<file path="config.mk">
export PLATFORM = asap7
export DESIGN_NAME = operand_loader
export DESIGN_NICKNAME = d
export VERILOG_FILES = /design/src/rtl/operand_loader.sv
export SDC_FILE = /design/constraint.sdc
export NUM_CORES = 1
export LEC_CHECK = 0
export ABC_AREA = 1
export BUFFER_PORTS_ARGS = -buffer_cell BUFx2_ASAP7_75t_R
export CAP_MARGIN = 25
export CORE_MARGIN = 1
export CORE_UTILIZATION = 40
export CORNER = WC
export DETAILED_ROUTE_END_ITERATION = 12
export GPL_TIMING_DRIVEN = 0
export PLACE_DENSITY_LB_ADDON = 0.15
export SYNTH_ARGS = -nofsm -noshare
export SYNTH_HDL_FRONTEND = slang
export SYNTH_SLANG_ARGS = --single-unit
</file>
<file path="constraint.sdc">
# times in ps, capacitances in fF
create_clock -name clk -period 760 [get_ports clk]
set_input_delay 38 -clock clk [delete_from_list [all_inputs] [get_ports clk]]
set_output_delay 38 -clock clk [all_outputs]
set_load 1 [all_outputs]
</file>
<file path="src/rtl/operand_loader.sv">
// Operand loader: debounced enter button steps a, b and opcode into
// registers for the calculator datapath.
module operand_loader #(
  parameter int M  = 6,
  parameter int DB = 4
) (
  input  logic         clk,
  input  logic         rst,
  input  logic [M-1:0] sw,
  input  logic         btn,
  input  logic         clr,
  output logic [M-1:0] a,
  output logic [M-1:0] b,
  output logic [3:0]   sel,
  output logic         valid,
  output logic [1:0]   state
);

  localparam int CW = $clog2(DB + 1);

  typedef enum logic [1:0] {
    LOAD_A  = 2'd0,
    LOAD_B  = 2'd1,
    LOAD_OP = 2'd2,
    READY   = 2'd3
  } state_t;

  state_t          st_q;
  state_t          st_d;
  logic [M-1:0]    a_d;
  logic [M-1:0]    b_d;
  logic [3:0]      sel_d;
  logic            valid_d;

  logic            sync1;
  logic            btn_s;
  logic            armed;
  logic            armed_d;
  logic            tgt;
  logic            press;
  logic [CW-1:0]   run;
  logic [CW-1:0]   run_d;

  always_ff @(posedge clk or negedge rst) begin
    if (!rst) begin
      sync1 <= 1'b0;
      btn_s <= 1'b0;
    end else begin
      sync1 <= btn;
      btn_s <= sync1;
    end
  end

  // sync1 is the level btn_s takes on this edge, so a run counts
  // the edge where btn_s changes; disarmed counts highs, armed lows.
  always_comb begin
    tgt     = ~armed;
    run_d   = '0;
    armed_d = armed;
    press   = 1'b0;
    if (sync1 == tgt) begin
      run_d = (btn_s == tgt) ? run + CW'(1) : CW'(1);
    end
    if (run_d == CW'(DB)) begin
      run_d   = '0;
      armed_d = ~armed;
      press   = ~armed;
    end
  end

  always_comb begin
    st_d    = st_q;
    a_d     = a;
    b_d     = b;
    sel_d   = sel;
    valid_d = valid;
    if (clr) begin
      st_d    = LOAD_A;
      a_d     = '0;
      b_d     = '0;
      sel_d   = '0;
      valid_d = 1'b0;
    end else if (press) begin
      unique case (st_q)
        LOAD_A: begin
          a_d  = sw;
          st_d = LOAD_B;
        end
        LOAD_B: begin
          b_d  = sw;
          st_d = LOAD_OP;
        end
        LOAD_OP: begin
          sel_d   = sw[3:0];
          valid_d = 1'b1;
          st_d    = READY;
        end
        READY: begin
          valid_d = 1'b0;
          st_d    = LOAD_A;
        end
      endcase
    end
  end

  always_ff @(posedge clk or negedge rst) begin
    if (!rst) begin
      st_q  <= LOAD_A;
      a     <= '0;
      b     <= '0;
      sel   <= '0;
      valid <= 1'b0;
      run   <= '0;
      armed <= 1'b0;
    end else begin
      st_q  <= st_d;
      a     <= a_d;
      b     <= b_d;
      sel   <= sel_d;
      valid <= valid_d;
      run   <= run_d;
      armed <= armed_d;
    end
  end

  assign state = st_q;

endmodule

</file>
Word-level counts from Yosys, hierarchy flattened:

Cells that the tools add are included.

* register bits after elaboration: 25
* output and inout bits: 19

* $add $sub $neg: 1
* equality and inequality tests: 6
* multiplexer cells: 19
* bitwise logic cells: 1
* reduce and logical (&&, ||, !) cells: 10

Operator list (count)
* $mux W6: 6
* $mux W4: 3
* $mux W3: 3
* $pmux W2 S4: 1
* $reduce_and A2 Y1: 4
* $reduce_bool A2 Y1: 4
* $eq A2 B2 Y1 const B: 2
* $mux W2: 2
* $add A3 B1 Y3 const B: 1
* $eq A3 B3 Y1 const B: 1
* $mux W1: 3
* $reduce_bool A3 Y1: 1
* $eq A1 B1 Y1: 2
* $eq A2 B1 Y1 const B: 1
* $logic_not A2 Y1: 1
* $pmux W1 S2: 1
* $not A1 Y1: 1

Depth between registers and ports, before layout:

Gate-level depths: netlist (run 1).

* depth after elaboration: 8
* gate-level depth with buffers: 9
* depth with buffers taken out: 7

Worst setup path after synthesis (run 1):

Ideal clock, no wire load.

* path type: reg2reg
* start: register armed
* end: register st_q[0], in the netlist state[0]
* library setup time: 34.5 ps
* arrival time: 377.4 ps
* required time: 725.5 ps
* slack: 348.0 ps
* cell stages (with the launch flop): 10
* path buffers: 2
* path through: DFFASRHQNx1 -> BUFx6f -> XOR2x2 -> NAND2x2 -> NOR2x2 -> INVx4 -> NOR3x2 -> BUFx12f -> AO21x2 -> NOR2x2

* longest elaborated chain between the ends: 7
* elaborated cells on any way between the ends: 8
* those cells by class: eq/ne (3); mux (3); bitwise (1); reduce/logical (1)

RTL lines
* start, declared: line 37 `logic armed;`
* start signal, assigned: line 122 `armed <= armed_d;`
* $not A1 Y1 (*): line 57, 67
* $eq A1 B1 Y1: line 62 `run_d = (btn_s == tgt) ? run + CW'(1) : CW'(1);`
* $mux W3: line 62
* $mux W3: line 61 `if (sync1 == tgt) begin`
* $eq A3 B3 Y1: line 64 `if (run_d == CW'(DB)) begin`
* $mux W1 (*): line 64
* $reduce_bool A2 Y1 (no source line) (*)
* end signal, assigned: line 116 `st_q <= st_d;`
* end, declared: line 28 `state_t st_q;`

Every way passes the cells marked *; elsewhere a longest branch is shown, timed or not.
A chain may end at the register's enable or synchronous reset.

Worst setup path in the final report (run 1):

Same ends and word-level chain as after synthesis.

==> results.json, run 1 <==
{
  "timing.rr.start": "armed",
  "drt-wirelength-per-cell_microns": 1.37,
  "hpwl_microns": 267,
  "boundaryPins": 29,
  "power.leakage_nw": 284,
  "die_x_microns": 9.20,
  "numCtsBuffers": 3,
  "final_hold_viol_count": 0,
  "cts_tree": "done",
  "netlist-cell-type-count": 22,
  "cap_viol_max_count": 0,
  "vias": 1227,
  "synthTopCellsByCount": "INVx1, DFFASRHQNx1, OAI21x1, NAND3x1, AND2x2",
  "die_area_sq_um": 84.7,
  "grt_max_degree": 26,
  "cts.sinks": 25,
  "regArea_sq_um": 9.48,
  "nNetsFinal": 201,
  "worst_setup_path_end_kind": "flop",
  "synth_top_cell_area_share": 0.456,
  "cts_root_buf": "BUFx2",
  "clock_path_buffers": 2,
  "synth_area_leaders": "DFFASRHQNx1, OAI21x1, NAND3x1, INVx1, AND2x2",
  "critical_path_class": "flop to flop",
  "status": "finished, final reports clean",
  "cts.reportedPaths.clkPinSlew_ps": 68,
  "synth_top_flop_cell": "DFFASRHQNx1",
  "synth_seq_cells": 25,
  "drt.antenna.violating_nets": 0,
  "setup_viol": 0,
  "crit_required_ps": 812,
  "dr.pass1.iters": 4,
  "worstSetupStartpointType": "flop",
  "m3_length_microns": 156,
  "cp-startpoint": "armed",
  "reg2reg_depth": 9,
  "coreArea_sq_um": 50.0,
  "antennaDiodeCount": 0,
  "wl_m4_microns": 23,
  "endpoint": "state[0]",
  "multiInputGateArea_sq_um": 9.29,
  "relSlewSlack": 0.478,
  "die_h_microns": 9.20,
  "clk_latency_ps": 75,
  "peakVddDrop_mv": 0.889,
  "slew_viol_final": 0,
  "rows": 26,
  "finClkSkew_ps": 8.85,
  "r2r_end": "state[0]",
  "cts_max_level": 1,
  "dp_slack_ps": 334,
  "postCtsSetupBuffers": 0,
  "arrival_ps": 484,
  "hold_path.class": "input port to asynchronous set/reset pin",
  "synthToLayoutAreaGrowth_pct": 26.3,
  "route.detailed.drc": 0,
  "port_buffers": 28,
  "syn_area_per_cell_sq_um": 0.162,
  "drive_gt1_frac": 0.332,
  "grt_usage": 0.0517,
  "ys_seq_area_frac": 0.456,
  "grt_pass1_wl_microns": 568,
  "finalWirelength_microns": 332,
  "start_util": 0.415,
  "worstMarginPinSlew_ps": 167,
  "synthCells": 128,
  "drt_iter0_drc": 18,
  "synth.most_common_cell": "INVx1",
  "finalWorstPathRequiredPeriod_ps": 432,
  "ys_async_sr_fraction": 1.00,
  "gp_congestion": 0.507,
  "ctsResizeCount": 0,
  "n_fill_cell": 274,
  "tns_ps": 0,
  "ys_warn_count": 1,
  "max_freq_mhz": 2310,
  "pwr_density_cell_nw_per_um2": 2490,
  "fin_ws_ps": 328,
  "drt-m2-wl_microns": 138,
  "fin_crit_sh": 0.569,
  "rsz0062_at_grt": "false",
  "overflow": 0,
  "synth_area_sq_um": 20.8,
  "r2r_setup_slack_ps": 328,
  "viasPerCell": 5.07,
  "synth_area_leader_cell": "DFFASRHQNx1",
  "worstPathMaxFanout": 10,
  "first_global_vias": 1288
}
[logic make-up (layout without fill, tap and decap cells)]
group / Yosys count / count (layout) / share of synthesized area
buffers and inverters: 31 / 69 / 0.0941
xor gates and xnor gates: 6 / 6 / 0.0463
and+or+nand+nor: 37 / 37 / 0.240
AOI/OAI and AO/OA: 28 / 28 / 0.161
DFF: 25 / 25 / 0.456
other: 1 / 25 / 0.00211
[per-layer routing]
layer	global-route usage	vias up	share of wire
M7	0	-	0
M6	0	0	0
M5	0.0199	0	0.039
M4	0.0200	16	0.069
M3	0.0977	45	0.47
M2	0.116	671	0.42
M1	-	495	-
[where the power goes]
group | internal [mW] | total (mW) | switching [mW]
combinational | 0.0103 | 0.0252 | 0.0147
sequential | 0.0213 | 0.0233 | 0.00203
clock | 0.00754 | 0.0168 | 0.00924
total | 0.0391 | 0.0653 | 0.0260
[repair_timing]
item                                    in CTS  in global routing
hold endpoints to repair                    29                  1
hold buffers                                 5                  1
endpoints found under the setup margin       0                  0
[flip-flops by register name (all words and copies together) (netlist names)]
register / count
a: 6
b: 6
sel: 4
run: 3
state: 2
armed: 1
btn_s: 1
sync1: 1
valid: 1
[metrics by stage]
step	power (mW)	instance area [sq um]	hold slack, ps	std cells	util
6_report	0.0653	26.2	1.16	242	0.524
4_1_cts	0.0659	26.2	2.13	241	0.523
5_1_grt	0.0681	26.2	3.99	242	0.524
3_3_place_gp	0.0486	25.4	44.7	232	0.507
3_5_place_dp	0.0490	25.4	45.1	232	0.507
2_1_floorplan	0.0458	21.8	9.75	152	-
[area by class of cell]
class / instances / area share
sequential: 25 / 0.361
multi-input combinational: 71 / 0.354
timing repair buffer: 34 / 0.0945
tap: 52 / 0.0578
inverter: 28 / 0.0489
tie: 25 / 0.0417
buffer: 3 / 0.0256
clock buffer: 4 / 0.0161
[critical path: stages (launching register included)]
cell and delay, ps:
DFFASRHQNx1 107, BUFx6f 41, XOR2x2 49, NAND2x2 31, NOR2x2 34, INVx4 19
NOR3x2 30, BUFx12f 38, AO21x2 43, NOR2x2 14
[how the worst min path moves through the flow]
stage          startpoint     end  cells after the start
2_1_floorplan         rst    a[0]                      0
3_3_place_gp          btn   sync1                      1
3_5_place_dp          btn   sync1                      1
4_1_cts               btn   sync1                      3
5_1_grt               rst  sel[1]                      2
6_report              rst  sel[0]                      2
[cells in the final DEF (no fill, tap or decap), drive strengths merged]
cell,instances
AO21,2
NAND3,17
INV,28
DFFASRHQN,25
NAND2,4
OAI21,23
XNOR2,3
TIEHI,25
AOI21,2
AO31,1
XOR2,3
AND2,7
NOR2,8
NOR3,1
BUF,41
Note: power is estimated with default switching activity, not from simulation.
==> inputs of run 2 (changes only) <==
- clock period: 760 -> 440 ps (I/O delays scaled with it)
==> run 2 against run 1 <==
Sequential share of layout area decreased by 0.69 points. Sequential power is 73% higher. Clock-buffer cell count unchanged. Combinational power up 84%. Die area did not move. Register-to-register slack worse by 310 ps. First-iteration DRC count unchanged. Clock skew rose by 0.66 ps. Critical path type unchanged. Critical endpoint unchanged. Largest cell class unchanged. Largest power group unchanged. Highest routed layer unchanged.
==> results.json, run 2 (synthesis gave the netlist of run 1 again) <==
{
  "status": "finished, final reports clean",
  "timing.rr.start": "armed",
  "die_x_microns": 9.20,
  "drt_iter0_drc": 18,
  "cap_viol_max_count": 0,
  "antennaDiodeCount": 0,
  "final_cell_mix": "BUFx2, INVx1, DFFASRHQNx1, TIEHIx1, OAI21x1",
  "hpwl_microns": 267,
  "reg_top3": "a: 6 flops, b: 6 flops, sel: 4 flops",
  "regArea_sq_um": 9.48,
  "clock_path_buffers": 2,
  "pwr_density_cell_nw_per_um2": 4320,
  "stdcell_count": 249,
  "placed_cells": 232,
  "reg2reg_depth": 9,
  "grt_pass1_wl_microns": 578,
  "start_util": 0.415,
  "critPathMostFrequentCell": "NOR2x2",
  "dr.pass1.iters": 2,
  "power_frac_seq": 0.349,
  "die_h_microns": 9.20,
  "viasPerCell": 5.07,
  "critPathTopFamily": "simple AND/OR/NAND/NOR gates",
  "clk_latency_ps": 76,
  "cts_tree": "done",
  "m3_length_microns": 165,
  "wl_m4_microns": 22,
  "power.leakage_nw": 291,
  "hold_path.class": "input port to asynchronous set/reset pin",
  "finClkSkew_ps": 9.51,
  "drive_gt1_frac": 0.355,
  "worstMarginPinSlew_ps": 167,
  "numCtsBuffers": 3,
  "nNetsFinal": 208,
  "crit_path_cell_trace": "BUFx6f -> XOR2x2 -> NAND2x2 -> NOR2x2 -> INVx4 -> NOR3x2 -> BUFx12f -> AO21x2 -> NOR2x2",
  "worst_setup_path_end_kind": "flop",
  "worstSetupStartpointType": "flop",
  "drt-m2-wl_microns": 135,
  "fin_crit_sh": 0.969,
  "vias": 1263,
  "multiInputGateArea_sq_um": 9.29,
  "cpPeakStageDelay_ps": 106,
  "first_global_vias": 1311,
  "boundaryPins": 29,
  "cts.reportedPaths.clkPinSlew_ps": 69,
  "power_frac_comb": 0.401,
  "finalWorstPathRequiredPeriod_ps": 426,
  "die_area_sq_um": 84.7,
  "relSlewSlack": 0.477,
  "slew_viol_final": 0,
  "rsz0062_at_grt": "false",
  "critical_path_class": "flop to flop",
  "setup_viol": 0,
  "crit_required_ps": 492,
  "synthToLayoutAreaGrowth_pct": 28.8,
  "peakVddDrop_mv": 1.56,
  "cts.sinks": 25,
  "cts_root_buf": "BUFx2",
  "rows": 26,
  "overflow": 0,
  "route.detailed.drc": 0,
  "pwr-share-clk": 0.250,
  "swShare": 0.395,
  "arrival_ps": 479,
  "drt-wirelength-per-cell_microns": 1.35,
  "final_common_cell": "BUFx2",
  "crit_buf_inv": 3,
  "slowest_stage": "DFFASRHQNx1",
  "n_fill_cell": 271,
  "r2r_setup_slack_ps": 14,
  "drt.antenna.violating_nets": 0,
  "port_buffers": 28,
  "coreArea_sq_um": 50.0,
  "finalWirelength_microns": 336,
  "max_freq_mhz": 2350,
  "r2r_end": "state[0]",
  "grt_max_degree": 26,
  "gp_congestion": 0.507,
  "worstPathMaxFanout": 10,
  "p_switching_uw": 45.7,
  "final_hold_viol_count": 0,
  "grt_usage": 0.0526,
  "cts_max_level": 1,
  "tns_ps": 0,
  "p_int_uw": 69.6
}
==> run 2: changes by cell type in the layout (fill, tap and decap cells not counted), sizes merged <==
| cell | before | now |
|---|---|---|
| BUF | 41 | 48 |
==> run 2: worst max path at each step <==
| stage | start | slack, ps | cells after the start | to |
|---|---|---|---|---|
| final | armed | 14 | 9 | state[0] |
| after global routing | armed | 2 | 9 | state[0] |
| after CTS | armed | 7 | 9 | state[0] |
| after detailed placement | armed | 14 | 9 | state[0] |
| after global placement | armed | 20 | 9 | state[0] |
| after floorplan | armed | 28 | 9 | state[0] |
==> run 2: area by class of cell <==
class	instances	area share
flip-flops and latches	25	0.354
multi-input cells	71	0.347
repair buffers	41	0.112
well taps	52	0.0567
inverters	28	0.0480
tie cells	25	0.0409
plain buffers	3	0.0251
clock buffers	4	0.0158
==> run 2: timing repair <==
| action | in CTS | in global routing |
|---|---|---|
| setup buffers | 0 | 3 |
| hold buffers | 8 | 2 |
| endpoints found under the setup margin | 0 | 1 |
| resized for setup | 0 | 0 |
| hold endpoints to repair | 29 | 2 |
==> run 2: worst reg2reg max path: stages (launching register included) <==
cell	delay (ps)
DFFASRHQNx1	106
BUFx6f	38
XOR2x2	49
NAND2x2	33
NOR2x2	33
INVx4	19
NOR3x2	30
BUFx12f	39
AO21x2	44
NOR2x2	14
==> run 2: power by group through the flow <==
stage               combinational, mW  clock, mW  sequential [mW]
finish                         0.0464     0.0290           0.0403
global route                   0.0487     0.0308           0.0407
CTS                            0.0439     0.0297           0.0404
detailed placement             0.0429          0           0.0415
global placement               0.0423          0           0.0413
floorplan                      0.0379          0           0.0410
==> run 2: layer usage <==
layer | share of wire | vias to the layer above | track usage
M3 | 0.49 | 46 | 0.104
M2 | 0.40 | 692 | 0.114
M7 | 0 | - | 0
M1 | - | 509 | -
M6 | 0 | 0 | 0
M5 | 0.036 | 0 | 0.0199
M4 | 0.065 | 16 | 0.0195
==> run 2: through the flow <==
stage	setup WS [ps]	hold slack (ps)	instance area (sq um)	util	power, mW
after floorplan	28.0	-6.25	21.8	-	0.0789
after global placement	19.9	28.7	25.4	0.507	0.0837
after detailed placement	14.1	29.1	25.4	0.507	0.0844
after CTS	6.54	0.160	26.4	0.527	0.114
after global routing	1.77	4.47	26.7	0.534	0.120
final	13.7	5.90	26.7	0.534	0.116
==> inputs of run 3 (changes only) <==
- CORE_UTILIZATION: 40 -> 35
- GPL_ROUTABILITY_DRIVEN: default -> 0
- PLACE_DENSITY_LB_ADDON: 0.15 -> default
==> run 3 against run 2 <==
Wire length grew 2.4%. Die area grew 11%. Total power down 6.7%. Largest power group unchanged. Final area is 1.1% lower. Largest cell class unchanged. Sequential power hardly changed. Non-clock buffer count fell by 4. Highest routed layer unchanged. Critical path depth did not move. Hold slack worse by 1.2 ps. Global-route usage decreased by 0.49 points. First-iteration DRC count fell by 78%. Register-to-register slack is essentially flat.
==> results.json, run 3 (synthesis gave the netlist of run 1 again) <==
{
  "overflow": 0,
  "finalWorstPathRequiredPeriod_ps": 427,
  "slowest_stage": "DFFASRHQNx1",
  "grt_pass1_wl_microns": 575,
  "numCtsBuffers": 3,
  "finClkSkew_ps": 8.73,
  "final_common_cell": "BUFx2",
  "vias": 1274,
  "place_area_sq_um": 25.5,
  "drt.antenna.violating_nets": 0,
  "clock_path_buffers": 2,
  "setup_viol": 0,
  "worstMarginPinSlew_ps": 170,
  "coreArea_sq_um": 58.0,
  "grt_usage": 0.0477,
  "status": "finished, final reports clean",
  "final_cell_mix": "BUFx2, INVx1, DFFASRHQNx1, TIEHIx1, OAI21x1",
  "cpPeakStageDelay_ps": 104,
  "fin_crit_sh": 0.971,
  "m3_length_microns": 173,
  "cts_tree": "done",
  "worstPathMaxFanout": 10,
  "route.detailed.drc": 0,
  "cts.reportedPaths.clkPinSlew_ps": 66,
  "final_cell_area_sq_um": 26.4,
  "peakVddDrop_mv": 1.19,
  "regArea_sq_um": 9.48,
  "synthToLayoutAreaGrowth_pct": 27.3,
  "rsz0062_at_grt": "false",
  "cap_viol_max_count": 0,
  "critPathMostFrequentCell": "NOR2x2",
  "pwr_density_cell_nw_per_um2": 4080,
  "worst_setup_path_end_kind": "flop",
  "n_fill_cell": 310,
  "antennaDiodeCount": 0,
  "final_hold_viol_count": 0,
  "worstSetupStartpointType": "flop",
  "max_freq_mhz": 2340,
  "wl_m4_microns": 16,
  "start_util": 0.358,
  "reg_top3": "a: 6 flops, b: 6 flops, sel: 4 flops",
  "ctsResizeCount": 0,
  "arrival_ps": 479,
  "nNetsFinal": 204,
  "boundaryPins": 29,
  "finalWirelength_microns": 344,
  "grt_max_degree": 26,
  "viasPerCell": 5.12,
  "drive_gt1_frac": 0.342,
  "dr.pass1.iters": 3,
  "port_buffers": 28,
  "drt-wirelength-per-cell_microns": 1.38,
  "first_global_vias": 1290,
  "hpwl_microns": 279,
  "tns_ps": 0,
  "slew_viol_final": 0,
  "relSlewSlack": 0.470,
  "cts_root_buf": "BUFx2",
  "die_h_microns": 9.70,
  "hold_path.class": "input port to flop",
  "cts.sinks": 25,
  "crit_path_cell_trace": "BUFx6f -> XOR2x2 -> NAND2x2 -> NOR2x2 -> INVx4 -> NOR3x2 -> BUFx12f -> AO21x2 -> NOR2x2",
  "cts_max_level": 1,
  "critical_path_class": "flop to flop",
  "crit_required_ps": 491,
  "die_area_sq_um": 94.1,
  "power.leakage_nw": 283,
  "die_x_microns": 9.70,
  "rows": 28,
  "drt_iter0_drc": 4,
  "clk_latency_ps": 75,
  "drt-m2-wl_microns": 133,
  "multiInputGateArea_sq_um": 9.29
}
## run 3: cell types whose count changed in the layout (fill, tap and decap cells not counted), sizes merged
| cell | previous run | this run |
|---|---|---|
| BUF | 48 | 44 |
## run 3: worst max-delay path: cells and delay by family, from the launching register on
| kind | cells | cell delay [ps] |
|---|---|---|
| AND/OR/NAND/NOR | 4 | 106 |
| AO/OA/AOI/OAI | 1 | 43 |
| XOR/XNOR | 1 | 50 |
| buffers and inverters | 3 | 98 |
| flip-flops | 1 | 104 |
## run 3: where the power goes
part	internal (mW)	leakage [nW]	switching, mW
sequential	0.0367	47.2	0.00347
clock	0.00724	3.77	0.0156
combinational	0.0186	232	0.0260
## run 3: layer usage
layer / share of wire / up-vias / track usage
M1: - / 501 / -
M2: 0.39 / 709 / 0.0989
M3: 0.50 / 44 / 0.0963
M4: 0.047 / 20 / 0.0131
M5: 0.058 / 0 / 0.0251
M6: 0 / 0 / 0
M7: 0 / - / 0
## run 3: through the flow
stage,setup WS [ps],instances,hold WS [ps],power [mW],utilization
floorplan,28.0,152,-6.25,0.0789,-
global placement,19.4,236,28.7,0.0836,0.440
detailed placement,15.8,236,28.9,0.0845,0.440
CTS,7.33,248,2.18,0.108,0.455
global route,1.90,249,0.188,0.112,0.456
finish,12.7,249,4.68,0.108,0.456
## run 3: final timing paths
kind | start | end | slack, ps | cells after the start
setup / recovery | armed | state[0] | 13 | 9
hold / removal | sw[5] | b[5] | 5 | 4
setup reg to reg | armed | state[0] | 13 | 9
hold reg to reg | b[2] | b[2] | 80 | 1
max in group asynchronous | rst | sync1 | 383 | 3
min in group asynchronous | rst | b[4] | 9 | 3
## run 3: layout make-up
| class | instances | share of cell area |
|---|---|---|
| sequential | 25 | 0.359 |
| multi-input combinational | 71 | 0.351 |
| timing repair buffer | 37 | 0.102 |
| tap | 56 | 0.0618 |
| inverter | 28 | 0.0485 |
| tie | 25 | 0.0414 |
| buffer | 3 | 0.0254 |
| clock buffer | 4 | 0.0110 |
## run 3: what timing repair did
item / CTS / global route
hold endpoints to repair: 29 / 0
hold buffers: 8 / 0
endpoints found under the setup margin: 0 / 1
setup buffers: 0 / 1
